`config.mk`:
```
export PLATFORM = ihp-sg13g2
export DESIGN_NAME = cdb_arbiter
export DESIGN_NICKNAME = d
export VERILOG_FILES = /design/src/rtl/cdb_arbiter.sv
export SDC_FILE = /design/constraint.sdc
export NUM_CORES = 1
export LEC_CHECK = 0
export BUFFER_PORTS_ARGS = -buffer_cell sg13g2_buf_2
export CAP_MARGIN = 15
export CORE_ASPECT_RATIO = 0.75
export CORE_MARGIN = 18
export CORE_UTILIZATION = 60
export CTS_CLUSTER_DIAMETER = 200
export CTS_CLUSTER_SIZE = 8
export DETAILED_ROUTE_END_ITERATION = 7
export PLACE_DENSITY = 0.85
export SYNTH_ARGS = -nofsm -noshare
export SYNTH_HDL_FRONTEND = slang
export SYNTH_SLANG_ARGS = --single-unit
```
`constraint.sdc`:
```
create_clock -name clk -period 1.9 [get_ports clk]
set_input_delay 0.095 -clock clk [delete_from_list [all_inputs] [get_ports clk]]
set_output_delay 0.095 -clock clk [all_outputs]
set_load 0.05 [all_outputs]
```
`src/rtl/cdb_arbiter.sv`:
```
// cdb_arbiter: round-robin arbiter for the shared common data bus.
// The adder, multiplier and load units each hand over a {tag, value}
// result for one cycle. Each result is held in a small per-source FIFO.
// At most one result per cycle is broadcast on a registered bus that
// feeds every reservation station's tag-match logic.
//
// Optional feature macro: CDB_IDLE_HIZ_EN
//    defined   - cdb_bus floats (all z) whenever cdb_valid is low, so the
//                wire can be shared with other drivers
//    undefined - cdb_bus reads as all zeros when idle
// In both builds, consumers must qualify tag matches with cdb_valid.

module cdb_arbiter #(
   parameter int FIFO_DEPTH = 2,
   parameter int DATA_W     = 40,
   parameter int TAG_W      = 8
) (
   input  logic              clk,
   input  logic              rst,
   input  logic              add_valid,
   input  logic [DATA_W-1:0] add_data,
   output logic              add_ready,
   input  logic              mult_valid,
   input  logic [DATA_W-1:0] mult_data,
   output logic              mult_ready,
   input  logic              load_valid,
   input  logic [DATA_W-1:0] load_data,
   output logic              load_ready,
   output logic              cdb_valid,
   output logic [DATA_W-1:0] cdb_bus,
   output logic [1:0]        cdb_src,
   output logic [2:0]        overflow
);

   localparam int NSRC  = 3;
   localparam int PTR_W = (FIFO_DEPTH > 1) ? $clog2(FIFO_DEPTH) : 1;
   localparam int CNT_W = $clog2(FIFO_DEPTH) + 1;

   // Source index 0 = add, 1 = mult, 2 = load.
   logic [NSRC-1:0]              inValid;
   logic [NSRC-1:0][DATA_W-1:0]  inData;

   logic [NSRC-1:0][FIFO_DEPTH-1:0][DATA_W-1:0] mem_q;
   logic [NSRC-1:0][PTR_W-1:0]  wrPtr_q;
   logic [NSRC-1:0][PTR_W-1:0]  rdPtr_q;
   logic [NSRC-1:0][CNT_W-1:0]  count_q;

   logic [NSRC-1:0] notFull;
   logic [NSRC-1:0] notEmpty;
   logic [NSRC-1:0] tagOk;
   logic [NSRC-1:0] push;
   logic [NSRC-1:0] drop;
   logic [NSRC-1:0] pop;

   logic [1:0]        rrPtr_q;
   logic [1:0]        rrPtr_d;
   logic              winValid;
   logic [1:0]        winSrc;
   logic [DATA_W-1:0] headData;

   logic              cdbValid_q;
   logic [DATA_W-1:0] cdbBus_q;
   logic [1:0]        cdbSrc_q;
   logic [2:0]        overflow_q;

   assign inValid = {load_valid, mult_valid, add_valid};
   assign inData  = {load_data, mult_data, add_data};

   // Per-source status from the registered counts at cycle start. A pop in
   // the same cycle deliberately does not relieve ready. Tag 0 means "no
   // producer", so such results are neither queued nor counted as drops.
   always_comb begin
      notFull  = '0;
      notEmpty = '0;
      tagOk    = '0;
      push     = '0;
      drop     = '0;
      for (int s = 0; s < NSRC; s++) begin
         notFull[s]  = (count_q[s] < CNT_W'(FIFO_DEPTH));
         notEmpty[s] = (count_q[s] != '0);
         tagOk[s]    = (inData[s][DATA_W-1 -: TAG_W] != '0);
         push[s]     = inValid[s] && tagOk[s] && notFull[s];
         drop[s]     = inValid[s] && tagOk[s] && !notFull[s];
      end
   end

   // Round-robin search starting at the pointer, wrapping add -> mult ->
   // load. Only FIFOs that were non-empty at cycle start are candidates;
   // the pointer moves past the winner, or stays put when nobody wins.
   always_comb begin : arbSel
      logic [2:0] cand;
      winValid = 1'b0;
      winSrc   = rrPtr_q;
      cand     = '0;
      for (int i = 0; i < NSRC; i++) begin
         cand = {1'b0, rrPtr_q} + 3'(i);
         if (cand >= 3'(NSRC)) begin
            cand = cand - 3'(NSRC);
         end
         if (!winValid && notEmpty[cand[1:0]]) begin
            winValid = 1'b1;
            winSrc   = cand[1:0];
         end
      end
      pop = '0;
      for (int s = 0; s < NSRC; s++) begin
         pop[s] = winValid && (winSrc == 2'(s));
      end
      if (winValid) begin
         rrPtr_d = (winSrc == 2'd2) ? 2'd0 : winSrc + 2'd1;
      end else begin
         rrPtr_d = rrPtr_q;
      end
   end

   // Head entry of the winning FIFO, selected without out-of-range indexing.
   always_comb begin
      headData = '0;
      for (int s = 0; s < NSRC; s++) begin
         if (winSrc == 2'(s)) begin
            headData = mem_q[s][rdPtr_q[s]];
         end
      end
   end

   // FIFO storage and pointers. Push and pop can happen together; the new
   // entry goes behind existing ones and the count stays the same. Pointers
   // wrap naturally because the depth is a power of two. Storage itself is
   // not cleared on reset since the count alone says what is valid.
   always_ff @(posedge clk) begin
      if (rst) begin
         wrPtr_q <= '0;
         rdPtr_q <= '0;
         count_q <= '0;
      end else begin
         for (int s = 0; s < NSRC; s++) begin
            if (push[s]) begin
               mem_q[s][wrPtr_q[s]] <= inData[s];
               wrPtr_q[s]           <= wrPtr_q[s] + PTR_W'(1);
            end
            if (pop[s]) begin
               rdPtr_q[s] <= rdPtr_q[s] + PTR_W'(1);
            end
            case ({push[s], pop[s]})
               2'b10:   count_q[s] <= count_q[s] + CNT_W'(1);
               2'b01:   count_q[s] <= count_q[s] - CNT_W'(1);
               default: count_q[s] <= count_q[s];
            endcase
         end
      end
   end

   // Round-robin pointer; after reset the adder gets first look.
   always_ff @(posedge clk) begin
      if (rst) begin
         rrPtr_q <= 2'd0;
      end else begin
         rrPtr_q <= rrPtr_d;
      end
   end

   // Registered broadcast. Each popped result is shown for exactly one
   // cycle; when idle the bus register is zeroed but the source is held.
   always_ff @(posedge clk) begin
      if (rst) begin
         cdbValid_q <= 1'b0;
         cdbBus_q   <= '0;
         cdbSrc_q   <= 2'd0;
      end else if (winValid) begin
         cdbValid_q <= 1'b1;
         cdbBus_q   <= headData;
         cdbSrc_q   <= winSrc;
      end else begin
         cdbValid_q <= 1'b0;
         cdbBus_q   <= '0;
      end
   end

   // Sticky drop flags: a result that arrives at a full FIFO is lost and the
   // flag for that source stays set until the next reset.
   always_ff @(posedge clk) begin
      if (rst) begin
         overflow_q <= 3'b000;
      end else begin
         overflow_q <= overflow_q | drop;
      end
   end

   assign add_ready  = notFull[0];
   assign mult_ready = notFull[1];
   assign load_ready = notFull[2];
   assign cdb_valid  = cdbValid_q;
   assign cdb_src    = cdbSrc_q;
   assign overflow   = overflow_q;

`ifdef CDB_IDLE_HIZ_EN
   assign cdb_bus = cdbValid_q ? cdbBus_q : {DATA_W{1'bz}};
`else
   assign cdb_bus = cdbBus_q;
`endif

endmodule
```
==> results.ini, run 1 <==
[finish]
layout_common_cells = dfrbpq_1 (300), tiehi (300), mux2_1 (255), buf_2 (188), dlygate4sd3_1 (115)
design_area_mm2 = 0.0324
multi_input_area_mm2 = 0.00916
layout.nets = 1755
synthToLayoutAreaGrowth_pct = 29.6
n_antenna_cell = 0
drive_above_1_share_pct = 24.5
seqCellArea_mm2 = 0.0147
nFillCells = 1395

[min_path]
hold_depth = 2
hold_class = input pin to flop

[die]
die_x_um = 272
fp-row-count = 46
nWellTaps = 0
initial_core_util_pct = 61.2
die-area_mm2 = 0.0578
ios = 174
coreArea_mm2 = 0.0409
die_h_um = 213

[yosys]
yosysWarnings = 1
synth_cell_types = 34
syn_avg_cell_area_um2 = 25.7
ys_seq_area_share_pct = 58.8
netlist_area_mm2 = 0.0250
netlist_instances = 973
synth_top_cell_area_share_pct = 58.8
synth.area.top_cells = dfrbpq_1 (59%), mux2_1 (18%), mux2_2 (8.5%)
synth_area_leader_cell = dfrbpq_1
ys_seq_elements = 300

[timing]
fin_skew_ns = 0.00777
relSlewSlack_pct = 85.3
fin_crit_sh_pct = 88.6
max_freq_ghz = 0.594
rsz0062_at_grt = false
fanout_violations = 0
tightest_slew_ns = 0.369
setup_violations = 0
min_period_ns = 1.68
slew_viol_final = 0
finalSetupTns_ns = 0
setup_ws_ns = 0.216
hold_viol_final = 0

[critical_path]
end_kind = flop
cpLargestDelayFamily = buffers and inverters
path_class = input pin to flop
worst-r2r-cell-count = 7
worst-path-buf-inv = 3
cpMaxStageDelayCell = dlygate4sd3_1
critPathLaunchType = input pin
path_depth = 7
cp.arrival_ns = 1.87
crit_required_ns = 2.08
critPathMaxStageDelay_ns = 0.37
crit_fanout = 8
crit_chain = dlygate4sd3_1, buf_2, nor4_1, a21oi_1, nand3_1, buf_1, mux2_1

[placed_design]
place_area_mm2 = 0.0285
pre_cts_slack_ns = 0.0331
place_congestion = 0.524
io_buffers = 173
hpwl_um = 34500

[routing]
routed_via_density = 5.43
routed_wl_um = 47600
drtAntennaViolNets = 0
drc = 0
via_count = 8856
drt_iter0_drc = 323
avgRoutedWirePerCell_um = 29.2
first_pass_iters = 4

[clock_tree]
insertion_delay_ns = 0.31
clkSinkCount = 300
clk_pin_slew_ns = 0.03
cts_buffers = 47
clock_path_buffers = 3
cts_tree = built
cts_setup_buffers = 0
htree_levels = 3
cts-root-buf = buf_8

[power]
pwr_density_cell_mw_per_mm2 = 740
p_int_mw = 18.5
finalPower_mw = 24.0
p_switching_mw = 5.46
p_clk_share_pct = 21.8
pwr-share-comb_pct = 25.9
p_sw_share_pct = 22.8
seqPwrFrac_pct = 52.3
vdd_drop_max_mv = 7.60
p_leak_nw = 832

[global_route]
grt_use_total_pct = 10.6
use_metal2_pct = 26.6
grt_pass1_vias = 9749
grt_max_degree = 9
gr-usage-metal4_pct = 0.120
antenna_found_initial = 0
grt_overflow = 0
grt_pass1_wl_um = 71300
grt_most_used_layer = Metal2
gr-usage-metal3_pct = 16.7

[run_status]
status = completed

[flow_run]
cap_violations = 0

[power groups by stage]
| stage | sequential (mW) | combinational, mW | clock, mW |
|---|---|---|---|
| floorplan | 12.7 | 4.80 | 0 |
| global placement | 12.5 | 5.86 | 0 |
| detailed placement | 12.6 | 5.96 | 0 |
| CTS | 12.5 | 6.16 | 5.25 |
| global route | 12.7 | 6.66 | 5.48 |
| finish | 12.5 | 6.21 | 5.23 |
[registers in the layout (all words and copies together) (netlist names)]
register,cells
cdb_src,2
cdb_bus,40
rrPtr_q,2
wrPtr_q,3
cdb_valid,1
overflow,3
rdPtr_q,3
mem_q,240
count_q,6
[per-layer routing]
| layer | wire (um) | vias up |
|---|---|---|
| Metal4 | 850 | 2 |
| Metal3 | 20300 | 118 |
| Metal1 | - | 4736 |
| Metal5 | 6 | - |
| Metal2 | 26500 | 4000 |
[final cells by class]
cell class / count / area share [%]
clock buffer: 49 / 6.25
sequential: 300 / 45.3
timing repair buffer: 383 / 13.2
tie: 300 / 6.72
clock inverter: 1 / 0.0336
multi-input combinational: 585 / 28.3
inverter: 13 / 0.218
[synth_stat cells (all sizes together)]
cell type,count
nor3,3
a22oi,41
and3,1
nand2,11
nand3,4
nor4,4
or2,6
xor2,3
tiehi,1
nand2b,44
dfrbpq,300
a21oi,54
a221oi,4
a21o,4
and2,2
nor2b,2
inv,13
or4,4
mux2,362
buf,68
dlygate4sd2,6
xnor2,6
nor2,22
o21ai,8
[final timing paths]
kind | startpoint | slack, ns | to
setup / recovery | load_data[35] | 0.22 | mem_q[213]
hold / removal | load_data[3] | 0.02 | mem_q[163]
setup reg to reg | count_q[1] | 0.28 | cdb_bus[31]
hold reg to reg | overflow[2] | 0.30 | overflow[2]
[stage by stage]
stage          util, %  hold WS, ns  std cells
2_1_floorplan        -        0.224       1272
3_3_place_gp      69.7        0.275       1466
5_1_grt           79.2     0.000130       1631
3_5_place_dp      69.7        0.289       1466
6_report          79.2       0.0183       1631
4_1_cts           79.1     0.000938       1627
[kinds of logic (layout without fill, tap and decap cells)]
logic type,Yosys count,after routing,synth area share [%]
other,1,300,0.0290
and+or+nand+nor,103,103,3.71
AOI/OAI and AO/OA,111,111,5.33
DFF,300,300,58.8
buffers and inverters,87,446,4.61
muxes,362,362,27.0
xor gates and xnor gates,9,9,0.522
[what timing repair did]
item / CTS / global route
hold buffers: 111 / 4
endpoints found under the hold margin: 212 / 5
setup endpoints to repair: 0 / 35
resized for setup: 0 / 1
Note: power is estimated with default switching activity, not from simulation.
==> run 2: changes to the inputs <==
- PLACE_DENSITY: 0.85 -> 0.84
==> results.ini, run 2 (synthesis results as in run 1) <==
[power]
p_clk_share_pct = 21.7
finalPower_mw = 24.0
pwr_density_cell_mw_per_mm2 = 737
pwr-share-comb_pct = 25.9
seqPwrFrac_pct = 52.4
vdd_drop_max_mv = 25.5
p_int_mw = 18.5
p_leak_nw = 825
p_sw_share_pct = 22.8
p_switching_mw = 5.47

[routing]
avgRoutedWirePerCell_um = 29.6
drt_iter0_drc = 331
drtAntennaViolNets = 0
routed_via_density = 5.48
routed_wl_um = 48500
via_count = 8976
drc = 0
first_pass_iters = 4

[die]
die-area_mm2 = 0.0578
fp-row-count = 46
coreArea_mm2 = 0.0409
initial_core_util_pct = 61.2
die_h_um = 213
die_x_um = 272
nWellTaps = 0
ios = 174

[timing]
min_period_ns = 1.80
max_freq_ghz = 0.556
fanout_violations = 0
tightest_slew_ns = 0.508
hold_ws_ns = 0.0770
relSlewSlack_pct = 79.8
slew_viol_final = 0
finalSetupTns_ns = 0
hold_viol_final = 0
fin_skew_ns = 0.0112
fin_crit_sh_pct = 94.7
rsz0062_at_grt = false
setup_violations = 0

[global_route]
grt_max_degree = 9
grt_pass1_vias = 10000
grt_pass1_wl_um = 73400
grt_overflow = 0
antenna_found_initial = 0
grt_use_total_pct = 10.9

[finish]
layout.nets = 1761
fin_cells = 1637
largest_register_ffs = 240
multi_input_area_mm2 = 0.00916
layout_common_cells = dfrbpq_1 (300), tiehi (300), mux2_1 (255), buf_2 (191), dlygate4sd3_1 (121)
drive_above_1_share_pct = 24.9
n_antenna_cell = 0
synthToLayoutAreaGrowth_pct = 30.1
nFillCells = 1425
seqCellArea_mm2 = 0.0147

[clock_tree]
insertion_delay_ns = 0.31
cts_tree = built
cts_resized = 0
clkSinkCount = 300
clock_path_buffers = 3
cts_buffers = 47
clk_pin_slew_ns = 0.03
cts-root-buf = buf_8
htree_levels = 3

[critical_path]
cp.arrival_ns = 1.98
path_class = input pin to flop
crit_required_ns = 2.08
reg2reg_slack_ns = 0.25
end_kind = flop
critPathLaunchType = input pin
regToRegEndpoint = cdb_bus[3]
crit_fanout = 8
reg2reg_from = count_q[1]
worst-r2r-cell-count = 7

[min_path]
hold_start = load_valid
whs_endpoint = overflow[2]
hold_depth = 5
hold_class = input pin to flop

[placed_design]
hpwl_um = 34700
placedCellCount = 1463
place_congestion = 0.520
io_buffers = 173

[run_status]
status = completed

[flow_run]
cap_violations = 0

[run 2: cell count changes in the layout (fill, tap and decap cells not counted)]
cell           delta
nor2b_1           +1
nor2b_2           -1
buf_4             +6
buf_1             -9
dlygate4sd3_1     +6
buf_2             +3
[run 2: worst max-delay path by stage]
stage / start / to / cells after the start
2_1_floorplan: count_q[5] / cdb_bus[0] / 8
3_3_place_gp: add_data[35] / mem_q[10] / 8
3_5_place_dp: mult_data[34] / mem_q[128] / 8
4_1_cts: mult_data[34] / mem_q[128] / 9
5_1_grt: mult_data[34] / mem_q[86] / 9
6_report: mult_data[34] / mem_q[86] / 9
[run 2: what timing repair did]
| action | CTS | global route |
|---|---|---|
| setup endpoints to repair | 0 | 16 |
| hold endpoints to repair | 220 | 4 |
| hold buffers | 118 | 3 |
| setup buffers | 0 | 3 |
[run 2: critical path, cell delays in order]
cell and delay (ns):
dlygate4sd3_1 0.35, buf_2 0.09, nor4_1 0.07, a21oi_1 0.20
nand2_1 0.17, nor3_2 0.43, buf_4 0.25, buf_1 0.15
mux2_1 0.19
[run 2: through the flow]
step                      area [um^2]  setup slack [ns]  utilization, %
after CTS                       32500             0.102            79.4
after global placement          28500             0.226            69.7
after floorplan                 27200             0.662               -
after detailed placement        28500             0.154            69.7
after global routing            32600           0.00511            79.6
final                           32600             0.100            79.6
[run 2: area by class of cell]
type,instances,area share (%)
inverters,13,0.217
tie cells,300,6.69
flip-flops and latches,300,45.1
multi-input cells,585,28.1
clock inverters,1,0.0334
repair buffers,389,13.6
clock buffers,49,6.23
[run 2: power by group through the flow]
stage / logic [mW] / registers, mW / clock network [mW]
floorplan: 4.80 / 12.7 / 0
global placement: 5.85 / 12.6 / 0
detailed placement: 5.95 / 12.6 / 0
CTS: 6.17 / 12.6 / 5.23
global route: 6.66 / 12.7 / 5.47
finish: 6.21 / 12.6 / 5.22
[run 2: routing by layer]
| metal | global-route usage, % | vias up | routed length, um |
|---|---|---|---|
| Metal1 | - | 4749 | - |
| Metal2 | 27.6 | 4113 | 27300 |
| Metal3 | 17.0 | 114 | 20500 |
| Metal4 | 0.0448 | 0 | 686 |
| Metal5 | 0 | - | 0 |
==> run 3: changes to the inputs <==
- CELL_PAD_IN_SITES_DETAIL_PLACEMENT: unset -> 0
- CELL_PAD_IN_SITES_GLOBAL_PLACEMENT: unset -> 2
- CORE_UTILIZATION: 60 -> 47
- PLACE_DENSITY: 0.84 -> 0.87
==> results.ini, run 3 (synthesis results as in run 1) <==
[run_status]
status = completed

[timing]
fanout_violations = 0
setup_ws_ns = 0.206
finalSetupTns_ns = 0
max_freq_ghz = 0.590
hold_ws_ns = 0.0838
fin_skew_ns = 0.00846
setup_violations = 0
tightest_slew_ns = 0.522
hold_viol_final = 0
slew_viol_final = 0
fin_crit_sh_pct = 89.2
min_period_ns = 1.69
relSlewSlack_pct = 79.2
rsz0062_at_grt = false

[placed_design]
pre_cts_slack_ns = 0.166
io_buffers = 173
place_area_mm2 = 0.0286
placedCellCount = 1472
place_congestion = 0.497
hpwl_um = 36400

[global_route]
grt_pass1_wl_um = 70700
grt_max_degree = 9
grt_use_total_pct = 8.60
antenna_found_initial = 0
grt_overflow = 0
grt_pass1_vias = 9803

[routing]
via_count = 8595
wl_metal2_um = 24500
wl_metal3_um = 22200
first_pass_iters = 4
routed_via_density = 5.23
wl_metal4_um = 102
drc = 0
drt_iter0_drc = 261
routed_wl_um = 46800
drtAntennaViolNets = 0
avgRoutedWirePerCell_um = 28.5

[finish]
utilization_pct = 62.4
design_area_mm2 = 0.0326
nFillCells = 2449
layout.nets = 1767
synthToLayoutAreaGrowth_pct = 30.3
n_antenna_cell = 0
fin_cells = 1643
drive_above_1_share_pct = 24.7
largest_register_ffs = 240
layout_common_cells = dfrbpq_1 (300), tiehi (300), mux2_1 (255), buf_2 (191), dlygate4sd3_1 (121)

[die]
die_x_um = 302
coreArea_mm2 = 0.0523
die-area_mm2 = 0.0713
initial_core_util_pct = 47.9
nWellTaps = 0
fp-row-count = 52
die_h_um = 236
ios = 174

[clock_tree]
cts_setup_buffers = 0
insertion_delay_ns = 0.31
clock_path_buffers = 3
cts_buffers = 47
cts_tree = built
clkSinkCount = 300
htree_levels = 3
cts-root-buf = buf_8
clk_pin_slew_ns = 0.03

[min_path]
hold_class = input pin to flop

[critical_path]
cp.arrival_ns = 1.89
critPathLaunchType = input pin
reg2reg_slack_ns = 0.28
end_kind = flop
path_class = input pin to flop
startpoint = mult_data[38]
worst-r2r-cell-count = 6
reg2reg_from = count_q[1]
regToRegEndpoint = cdb_bus[27]
crit_fanout = 8
crit_required_ns = 2.09
endpoint = mem_q[145]

[power]
p_leak_nw = 1500
finalPower_mw = 23.9
vdd_drop_max_mv = 10.2
pwr_density_cell_mw_per_mm2 = 735

[flow_run]
cap_violations = 0

[run 3: layout make-up]
cell class / count / area (um^2) / share of cell area (%)
Tie cell: 300 / 2180 / 6.68
Sequential cell: 300 / 14700 / 45.1
Clock buffer: 49 / 2030 / 6.22
Inverter: 13 / 70.8 / 0.217
Clock inverter: 1 / 10.9 / 0.0334
Timing Repair Buffer: 395 / 4440 / 13.6
Multi-Input combinational cell: 585 / 9170 / 28.1
[run 3: repair_timing]
action / 4_1_cts / 5_1_grt
setup endpoints to repair: 0 / 8
resized for setup: 0 / 1
hold buffers: 121 / 0
hold endpoints to repair: 242 / 0
[run 3: critical path, stage by stage]
cell,delay (ns)
dlygate4sd3_1,0.35
buf_2,0.08
nor4_1,0.07
a21oi_1,0.12
nand2_1,0.18
nor3_2,0.46
buf_1,0.31
mux2_1,0.22
[run 3: power by group]
part	internal (mW)	total, mW	switching [mW]
Combinational	3.45	6.17	2.73
Sequential	11.7	12.5	0.812
Clock	3.40	5.24	1.84
[run 3: per-layer routing]
| layer | vias up | GRT usage, % | part of all wire (%) |
|---|---|---|---|
| Metal1 | 4759 | - | - |
| Metal2 | 3796 | 19.7 | 52 |
| Metal3 | 40 | 15.1 | 47 |
| Metal4 | 0 | 0 | 0.22 |
| Metal5 | - | 0 | 0 |
[run 3: how the worst min path moves through the flow]
stage,from,end,cells after the start
after floorplan,add_data[0],mem_q[0],1
after global placement,overflow[2],overflow[2],2
after detailed placement,overflow[2],overflow[2],2
after CTS,load_valid,overflow[2],5
after global routing,load_valid,overflow[2],5
final,load_valid,overflow[2],5
